==> src/rtl/wand_bus_pkg.sv <==
// Shared types and constants for the wired-AND line transmitter.
package wand_bus_pkg;

    localparam int unsigned DATA_W_DEF     = 8;
    localparam int unsigned BIT_CYCLES_DEF = 4;

    // Resolved line levels as seen on bus_in.
    localparam logic BUS_RELEASED = 1'b1;
    localparam logic BUS_LOW      = 1'b0;

    typedef enum logic [1:0] {
        ST_IDLE  = 2'd0,
        ST_START = 2'd1,
        ST_DATA  = 2'd2,
        ST_STOP  = 2'd3
    } state_t;

endpackage

==> src/rtl/wand_bus_bit_timer.sv <==
// Per-bit cycle counter; sample_tick marks the last cycle of each bit.
module wand_bus_bit_timer #(
    parameter int unsigned BIT_CYCLES = 4
) (
    input  logic clk,
    input  logic rst,
    input  logic clear,
    output logic sample_tick
);

    localparam int unsigned        CNT_W = (BIT_CYCLES > 1) ? $clog2(BIT_CYCLES) : 1;
    localparam logic [CNT_W-1:0]   LAST  = CNT_W'(BIT_CYCLES - 1);

    logic [CNT_W-1:0] r_count;
    logic [CNT_W-1:0] w_count_nxt;
    logic             r_tick;

    // Wrap at LAST so each bit lasts exactly BIT_CYCLES cycles.
    always_comb begin
        w_count_nxt = r_count + CNT_W'(1);
        if (clear || (r_count == LAST)) begin
            w_count_nxt = '0;
        end
    end

    // Tick is registered from the next count so it coincides with count == LAST.
    always_ff @(posedge clk) begin
        if (rst) begin
            r_count <= '0;
            r_tick  <= 1'b0;
        end else begin
            r_count <= w_count_nxt;
            r_tick  <= (w_count_nxt == LAST);
        end
    end

    assign sample_tick = r_tick;

endmodule

==> src/rtl/wand_bus_tx.sv <==
// Wired-AND line transmitter: start bit, MSB-first data, stop bit, with
// per-bit read-back for arbitration and line-fault detection.
module wand_bus_tx
    import wand_bus_pkg::*;
#(
    parameter  int unsigned DATA_W     = DATA_W_DEF,
    parameter  int unsigned BIT_CYCLES = BIT_CYCLES_DEF,
    localparam int unsigned IDX_W      = (DATA_W > 1) ? $clog2(DATA_W) : 1
) (
    input  logic              clk,
    input  logic              rst,
    input  logic              start,
    input  logic [DATA_W-1:0] data_in,
    input  logic              bus_in,
    output logic              bus_drive_low,
    output logic              busy,
    output logic              done,
    output logic              arb_lost,
    output logic              bus_err,
    output logic [IDX_W-1:0]  lost_bit
);

    localparam logic [IDX_W-1:0] MSB_IDX = IDX_W'(DATA_W - 1);

    state_t             r_state;
    logic [DATA_W-1:0]  r_shift;
    logic [IDX_W-1:0]   r_bit_idx;
    logic               r_drive_low;
    logic               r_busy;
    logic               r_done;
    logic               r_arb_lost;
    logic               r_bus_err;
    logic [IDX_W-1:0]   r_lost_bit;

    logic               w_sample;
    logic               w_timer_clear;
    logic [DATA_W-1:0]  w_shift_nxt;

    assign w_timer_clear = (r_state == ST_IDLE);
    assign w_shift_nxt   = r_shift << 1;

    wand_bus_bit_timer #(
        .BIT_CYCLES (BIT_CYCLES)
    ) u_bit_timer (
        .clk         (clk),
        .rst         (rst),
        .clear       (w_timer_clear),
        .sample_tick (w_sample)
    );

    always_ff @(posedge clk) begin
        if (rst) begin
            r_state     <= ST_IDLE;
            r_shift     <= '0;
            r_bit_idx   <= '0;
            r_drive_low <= 1'b0;
            r_busy      <= 1'b0;
            r_done      <= 1'b0;
            r_arb_lost  <= 1'b0;
            r_bus_err   <= 1'b0;
            r_lost_bit  <= '0;
        end else begin
            r_done     <= 1'b0;
            r_arb_lost <= 1'b0;
            r_bus_err  <= 1'b0;

            unique case (r_state)
                ST_IDLE: begin
                    r_drive_low <= 1'b0;
                    r_busy      <= 1'b0;
                    // Only join when the line is currently idle (released).
                    if (start && (bus_in == BUS_RELEASED)) begin
                        r_state     <= ST_START;
                        r_shift     <= data_in;
                        r_bit_idx   <= MSB_IDX;
                        r_lost_bit  <= '0;
                        r_drive_low <= 1'b1;
                        r_busy      <= 1'b1;
                    end
                end

                ST_START: begin
                    if (w_sample) begin
                        if (bus_in == BUS_RELEASED) begin
                            r_state     <= ST_IDLE;
                            r_drive_low <= 1'b0;
                            r_busy      <= 1'b0;
                            r_bus_err   <= 1'b1;
                        end else begin
                            r_state     <= ST_DATA;
                            r_bit_idx   <= MSB_IDX;
                            r_drive_low <= ~r_shift[DATA_W-1];
                        end
                    end
                end

                ST_DATA: begin
                    if (w_sample) begin
                        if (!r_drive_low && (bus_in == BUS_LOW)) begin
                            // Released a 1 but someone else holds the line: back off.
                            r_state     <= ST_IDLE;
                            r_drive_low <= 1'b0;
                            r_busy      <= 1'b0;
                            r_arb_lost  <= 1'b1;
                            r_lost_bit  <= r_bit_idx;
                        end else if (r_drive_low && (bus_in == BUS_RELEASED)) begin
                            r_state     <= ST_IDLE;
                            r_drive_low <= 1'b0;
                            r_busy      <= 1'b0;
                            r_bus_err   <= 1'b1;
                        end else if (r_bit_idx == '0) begin
                            r_state     <= ST_STOP;
                            r_drive_low <= 1'b0;
                        end else begin
                            r_shift     <= w_shift_nxt;
                            r_bit_idx   <= r_bit_idx - IDX_W'(1);
                            r_drive_low <= ~w_shift_nxt[DATA_W-1];
                        end
                    end
                end

                ST_STOP: begin
                    if (w_sample) begin
                        r_state     <= ST_IDLE;
                        r_drive_low <= 1'b0;
                        r_busy      <= 1'b0;
                        if (bus_in == BUS_LOW) begin
                            r_bus_err <= 1'b1;
                        end else begin
                            r_done    <= 1'b1;
                        end
                    end
                end

                default: begin
                    r_state     <= ST_IDLE;
                    r_drive_low <= 1'b0;
                    r_busy      <= 1'b0;
                end
            endcase
        end
    end

    assign bus_drive_low = r_drive_low;
    assign busy          = r_busy;
    assign done          = r_done;
    assign arb_lost      = r_arb_lost;
    assign bus_err       = r_bus_err;
    assign lost_bit      = r_lost_bit;

endmodule
==> config.mk <==
export PLATFORM = asap7
export DESIGN_NAME = wand_bus_tx
export DESIGN_NICKNAME = d
export VERILOG_FILES = /design/src/rtl/wand_bus_pkg.sv /design/src/rtl/wand_bus_bit_timer.sv /design/src/rtl/wand_bus_tx.sv
export SDC_FILE = /design/constraint.sdc
export NUM_CORES = 1
export LEC_CHECK = 0
export BUFFER_PORTS_ARGS = -buffer_cell BUFx2_ASAP7_75t_R
export CORE_ASPECT_RATIO = 1.2
export CORE_UTILIZATION = 27
export CORNER = BC
export CTS_CLUSTER_SIZE = 16
export DETAILED_ROUTE_END_ITERATION = 12
export GPL_TIMING_DRIVEN = 0
export PLACE_DENSITY_LB_ADDON = 0.1
export SYNTH_ARGS = -nofsm -noshare
export SYNTH_HDL_FRONTEND = slang
export SYNTH_SLANG_ARGS = --single-unit
==> constraint.sdc <==
# times in ps, capacitances in fF
create_clock -name clk -period 180 [get_ports clk]
set_input_delay 0 -clock clk [delete_from_list [all_inputs] [get_ports clk]]
set_output_delay 0 -clock clk [all_outputs]
set_load 2 [all_outputs]
==> impl_metrics.yaml, run 1 <==
clock_network:
  cts.reportedPaths.clkPinSlew_ps: 33
  cts.sinks: 24
  clockBufferDepth: 2
  cts_made_buffers: 3
  root_buffer: "BUFx2"
  clock_latency_ps: 38
  h-tree-depth: 1
  cts_tree: "built"
critical_path:
  ff2ff_path_depth: 7
  crit_end: "r_shift[6]"
  arrival_ps: 209
  startpoint: "r_state[1]"
  r2r-start: "r_state[1]"
  startpoint_type: "register"
  cpMostUsedCell: "BUFx6f"
  cpPeakStageDelay_ps: 42
  crit_path_end_kind: "register"
  crit_type: "register to register"
  crit_family: "compound AO/OA/AOI/OAI gates"
  required_ps: 210
  crit_slowest_cell: "DFFHQNx1"
  cp_max_fo: 15
  path_depth: 7
  critical_path_buf_inv_count: 2
  r2r_setup_slack_ps: 2
  path_cells: "BUFx6f -> OR2x2 -> AO21x1 -> AO221x1 -> BUFx6f -> NAND2x1 -> OA211x2"
  rr_endpoint: "r_shift[6]"
pwr:
  powerDensity_nw_per_um2: 21100
  total_power_uw: 504
  p_leak_nw: 14.6
  max-vdd-ir-drop_mv: 4.12
place:
  post_dp_cell_area_um2: 22.0
  dp_hpwl_um: 272
  placedCellCount: 230
  place_congestion: 0.479
  pre_cts_slack_ps: -11.3
  port_buffers: 17
logic_synthesis:
  syn-num-nets: 159
  synth_fa_ha_area_frac: 0
  yosys.area.top_type: "DFFHQNx1"
  synth.area.top_cells: "DFFHQNx1 37%, NAND2x1 6.5%, AND3x1 5.6%, OA211x2 5.6%, AO21x1 5.1%"
  synth-compound-area-share: 0.218
  synth_comb_area_leader: "simple AND/OR/NAND/NOR gates"
  synth_xor_area_frac: 0.0171
  syn_area_per_cell_um2: 0.128
  syn_area_um2: 18.8
  yosysWarnings: 1
  synth_cells: 147
  ys_types: 31
  yosysSeqAreaShare: 0.372
  synth-simple-area-share: 0.284
  synth_top_area_frac: 0.372
  synth.ff_latch_count: 24
finish:
  design_area_um2: 23.9
  final_core_util: 0.355
  diodes: 0
  area_growth_pct: 27.2
  fillers: 337
  drive_above_1_share: 0.458
  stdcell_count: 256
  fin_nets: 203
global_routing:
  grtUsageTotal: 0.0456
  overflow: 0
  grt_max_degree: 16
  grt_pass1_wl_um: 612
  grt_pass1_vias: 1347
die:
  dieWidth_um: 9.62
  die-height_um: 11.1
  io_pins: 20
  die_area_um2: 107
  start_util: 0.279
  core_area_um2: 67.4
  rows: 33
timing:
  period_minus_slack_ps: 178
  setup_ws_ps: 1.84
  final_max_slew_viol_count: 0
  skew_ps: 3.10
  max_slew_margin: 0.864
  hold_violations: 0
  rsz0062_at_grt: "yes"
  worst_pin_slew_ps: 43.4
  finalCritPeriodShare: 0.990
  clock.fmax_mhz: 5610
  setup_violations: 0
drt:
  drcViolationCount: 0
  drt_iter0_drc: 18
  wl_um: 375
  drt_pre_antenna_iters: 2
  vias: 1395
  avgViaCountPerCell: 5.45
  ant_nets: 0
  wl_per_cell_um: 1.46
run:
  drv_cap: 0
outcome:
  status: "finished, final reports clean"
min_path:
  hp-class: "input port to register"
-- where the power goes --
part / internal, mW / leakage [nW] / switching [mW]
sequential: 0.226 / 4.00 / 0.0134
combinational: 0.0882 / 10.4 / 0.0814
clock: 0.0263 / 0.179 / 0.0689
-- sequential cells by signal, summed over array words and instances (netlist names) --
signal	flops
arb_lost	1
bus_drive_low	1
bus_err	1
busy	1
done	1
lost_bit	3
r_bit_idx	3
r_shift	8
r_state	2
u_bit_timer.r_count	2
u_bit_timer.sample_tick	1
-- area by class of cell --
class                   count  area, um^2  area share
clock inverters             1      0.0729     0.00305
clock buffers               3       0.219     0.00915
inverters                  18       0.846      0.0354
flip-flops and latches     24        7.03       0.294
repair buffers             40        3.03       0.127
multi-input cells          95        9.83       0.411
plain buffers               9       0.948      0.0397
well taps                  66        1.92      0.0805
-- through the flow --
step	hold WS [ps]	setup TNS, ps
global route	4.15	-9.72
finish	3.73	0
detailed placement	17.4	-83.0
global placement	17.1	-89.7
floorplan	5.20	-5.86
CTS	2.52	0
-- cells in the mapped netlist, drive strengths merged --
cell type and count:
OR4 3, NOR2 11, AO221 2, BUF 10, OR2 3, AO32 2
INV 18, AND3 15, OA21 3, AND4 2, XOR2 2, NAND2 14
AOI211 2, OAI21 2, OA211 9, OR3 4, OAI22 3, OR5 1
AO211 1, AND2 5, AO21 11, DFFHQN 24
-- layer usage --
| layer | routed length, um | track usage | vias to the layer above |
|---|---|---|---|
| M1 | - | - | 588 |
| M2 | 150 | 0.0977 | 735 |
| M3 | 195 | 0.0951 | 55 |
| M4 | 16 | 0.0122 | 17 |
| M5 | 12 | 0.0159 | 0 |
| M6 | 0 | 0 | 0 |
| M7 | 0 | 0 | - |
-- cell usage in the layout, fill, tap and decap left out, drive strengths merged --
| cell | n |
|---|---|
| AND2 | 5 |
| AND3 | 15 |
| AND4 | 2 |
| AO21 | 11 |
| AO211 | 1 |
| AO221 | 2 |
| AO32 | 2 |
| AOI211 | 2 |
| BUF | 52 |
| DFFHQN | 24 |
| INV | 19 |
| NAND2 | 14 |
| NOR2 | 11 |
| OA21 | 3 |
| OA211 | 9 |
| OAI21 | 2 |
| OAI22 | 3 |
| OR2 | 3 |
| OR3 | 4 |
| OR4 | 3 |
| OR5 | 1 |
| XOR2 | 2 |
-- timing repair --
item / in CTS / in global routing
setup endpoints to repair: 10 / 11
gates cloned: 0 / 0
hold buffers: 15 / 0
resized for setup: 1 / 2
hold endpoints to repair: 14 / 0
setup buffers: 4 / 4
pin swaps: 1 / 0
-- worst min-delay path: cells and delay by family --
family	cells	cell delay (ps)
buffers and inverters	4	41
AND/OR/NAND/NOR	1	13
-- how the worst min path moves through the flow --
| stage | slack, ps | startpoint | end | cells past startpoint |
|---|---|---|---|---|
| after floorplan | 5 | data_in[0] | r_shift[0] | 1 |
| final | 4 | bus_in | done | 5 |
| after global routing | 4 | data_in[6] | r_shift[6] | 4 |
| after detailed placement | 17 | data_in[0] | r_shift[0] | 2 |
| after CTS | 3 | bus_in | done | 5 |
| after global placement | 17 | data_in[0] | r_shift[0] | 2 |
-- cells by family (layout without fill, tap and decap cells) --
| group | after synthesis | after routing |
|---|---|---|
| AOI/OAI and AO/OA | 35 | 35 |
| buffers and inverters | 28 | 71 |
| xor gates and xnor gates | 2 | 2 |
| and+or+nand+nor | 58 | 58 |
| DFF | 24 | 24 |
Power figures use the tool's default switching activity.
==> run 2: changes to the inputs <==
--- a/config.mk
+++ b/config.mk
@@ -12,6 +12,7 @@
 export CTS_CLUSTER_SIZE = 16
 export DETAILED_ROUTE_END_ITERATION = 12
 export GPL_TIMING_DRIVEN = 0
+export HOLD_SLACK_MARGIN = 12.0
 export PLACE_DENSITY_LB_ADDON = 0.1
 export SYNTH_ARGS = -nofsm -noshare
 export SYNTH_HDL_FRONTEND = slang
==> run 2 against run 1 <==
  * Largest cell class unchanged
  * Total power up 0.92%
  * Sequential share of layout area fell by 0.95 points
  * Worst hold slack improved by 12 ps
  * Largest power group unchanged
  * Count of clock-buffer cells in the layout did not move
  * Via count increased by 2.0%
  * Core utilization rose by 1.2 points
  * First-iteration DRC count grew 5.6%
==> impl_metrics.yaml, run 2 (same netlist as run 1, synthesis figures left out) <==
die:
  rows: 33
  io_pins: 20
  start_util: 0.279
  die_area_um2: 107
  dieWidth_um: 9.62
  core_area_um2: 67.4
  die-height_um: 11.1
critical_path:
  critical_path_buf_inv_count: 2
  cp_max_fo: 15
  cpMostUsedCell: "BUFx6f"
  cpPeakStageDelay_ps: 42
  arrival_ps: 208
  path_cells: "BUFx6f -> OR2x2 -> AO21x1 -> AO221x1 -> BUFx6f -> NAND2x1 -> OA211x2"
  crit_family: "compound AO/OA/AOI/OAI gates"
  crit_slowest_cell: "DFFHQNx1"
  startpoint_type: "register"
  crit_type: "register to register"
  required_ps: 210
  crit_path_end_kind: "register"
outcome:
  status: "finished, final reports clean"
drt:
  vias: 1423
  drcViolationCount: 0
  wl_um: 380
  wl_per_cell_um: 1.42
  avgViaCountPerCell: 5.33
  drt_iter0_drc: 19
  ant_nets: 0
  wl_m3_um: 198
  drt_pre_antenna_iters: 2
  wl_m2_um: 150
  route.m4.wl_um: 17
timing:
  setup_violations: 0
  hold_violations: 0
  skew_ps: 3.08
  rsz0062_at_grt: "yes"
  period_minus_slack_ps: 178
  max_slew_margin: 0.865
  finalCritPeriodShare: 0.987
  worst_pin_slew_ps: 43.3
  hold_slack_ps: 16.2
  final_max_slew_viol_count: 0
  setup_ws_ps: 2.34
  clock.fmax_mhz: 5630
global_routing:
  grt_pass1_wl_um: 621
  grtUsagem4: 0.0118
  overflow: 0
  grt_use_m2: 0.0980
  grt_pass1_vias: 1384
  grtUsageTotal: 0.0463
  grt_max_degree: 16
  m3_usage: 0.0975
  grt_busiest_layer: "M2"
clock_network:
  cts_tree: "built"
  clockBufferDepth: 2
  cts.sinks: 24
  h-tree-depth: 1
  clock_latency_ps: 38
  root_buffer: "BUFx2"
  cts.reportedPaths.clkPinSlew_ps: 33
  cts_made_buffers: 3
finish:
  final_core_util: 0.367
  drive_above_1_share: 0.488
  regMostFlops: "r_shift"
  stdcell_count: 267
  largest_register_ffs: 8
  diodes: 0
  area_growth_pct: 31.4
  layout_commonest_cell: "BUFx2"
  fin_nets: 214
  mostFrequentLayoutCells: "49 x BUFx2, 22 x DFFHQNx1, 15 x INVx1, 13 x NAND2x1"
pwr:
  powerDensity_nw_per_um2: 20600
  total_power_uw: 509
  p_leak_nw: 15.1
  max-vdd-ir-drop_mv: 4.14
place:
  placedCellCount: 230
  pre_cts_slack_ps: -11.3
  port_buffers: 17
  place_congestion: 0.479
  dp_hpwl_um: 272
run:
  drv_cap: 0
min_path:
  hp-class: "input port to register"
==> run 2: cell types whose count changed in the layout (fill, tap and decap cells not counted) <==
cell / delta
BUFx2: +11
==> run 2: path summary, 6_finish.rpt <==
| kind | cells after the start | slack [ps] | startpoint | to |
|---|---|---|---|---|
| worst max-delay path | 7 | 2 | r_state[1] | r_shift[6] |
| worst min-delay path | 5 | 16 | data_in[6] | r_shift[6] |
| worst max register to register | 7 | 2 | r_state[1] | r_shift[6] |
| worst min register to register | 1 | 42 | u_bit_timer.r_count[0] | u_bit_timer.r_count[0] |
==> run 2: layout make-up <==
| cell class | count | area [um^2] |
|---|---|---|
| clock buffer | 3 | 0.219 |
| timing repair buffer | 51 | 3.83 |
| inverter | 18 | 0.846 |
| multi-input combinational | 95 | 9.83 |
| tap | 66 | 1.92 |
| fill | 342 | 42.7 |
| buffer | 9 | 0.948 |
| sequential | 24 | 7.03 |
| clock inverter | 1 | 0.0729 |
==> run 2: metal layers <==
| metal | vias up | share of wire |
|---|---|---|
| M3 | 52 | 0.52 |
| M2 | 744 | 0.39 |
| M1 | 610 | - |
| M6 | 0 | 0 |
| M5 | 0 | 0.037 |
| M4 | 17 | 0.045 |
| M7 | - | 0 |
==> run 2: repair_timing <==
item                       CTS  global route
hold buffers                26             0
gates resized for setup      1             2
cloned                       0             0
setup endpoints to repair   10            11
hold endpoints to repair    16             0
pin swaps                    1             0
setup buffers                4             4
==> run 2: per-stage QoR <==
step / setup TNS (ps) / instance area [um^2]
after floorplan: -5.86 / 18.8
after CTS: 0 / 24.3
after detailed placement: -83.0 / 22.0
after global placement: -89.7 / 22.0
after global routing: -9.71 / 24.7
final: 0 / 24.7
==> run 2: report_power, final <==
group          leakage (nW)  switching, mW  internal (mW)
Sequential             4.00         0.0134          0.226
Clock                 0.179         0.0686         0.0263
Combinational          10.9         0.0824         0.0922
==> run 2: tightest hold or removal path: cells and delay by family <==
kind / cells / cell delay [ps]
buffers and inverters: 3 / 34
AOI/OAI and AO/OA: 2 / 34
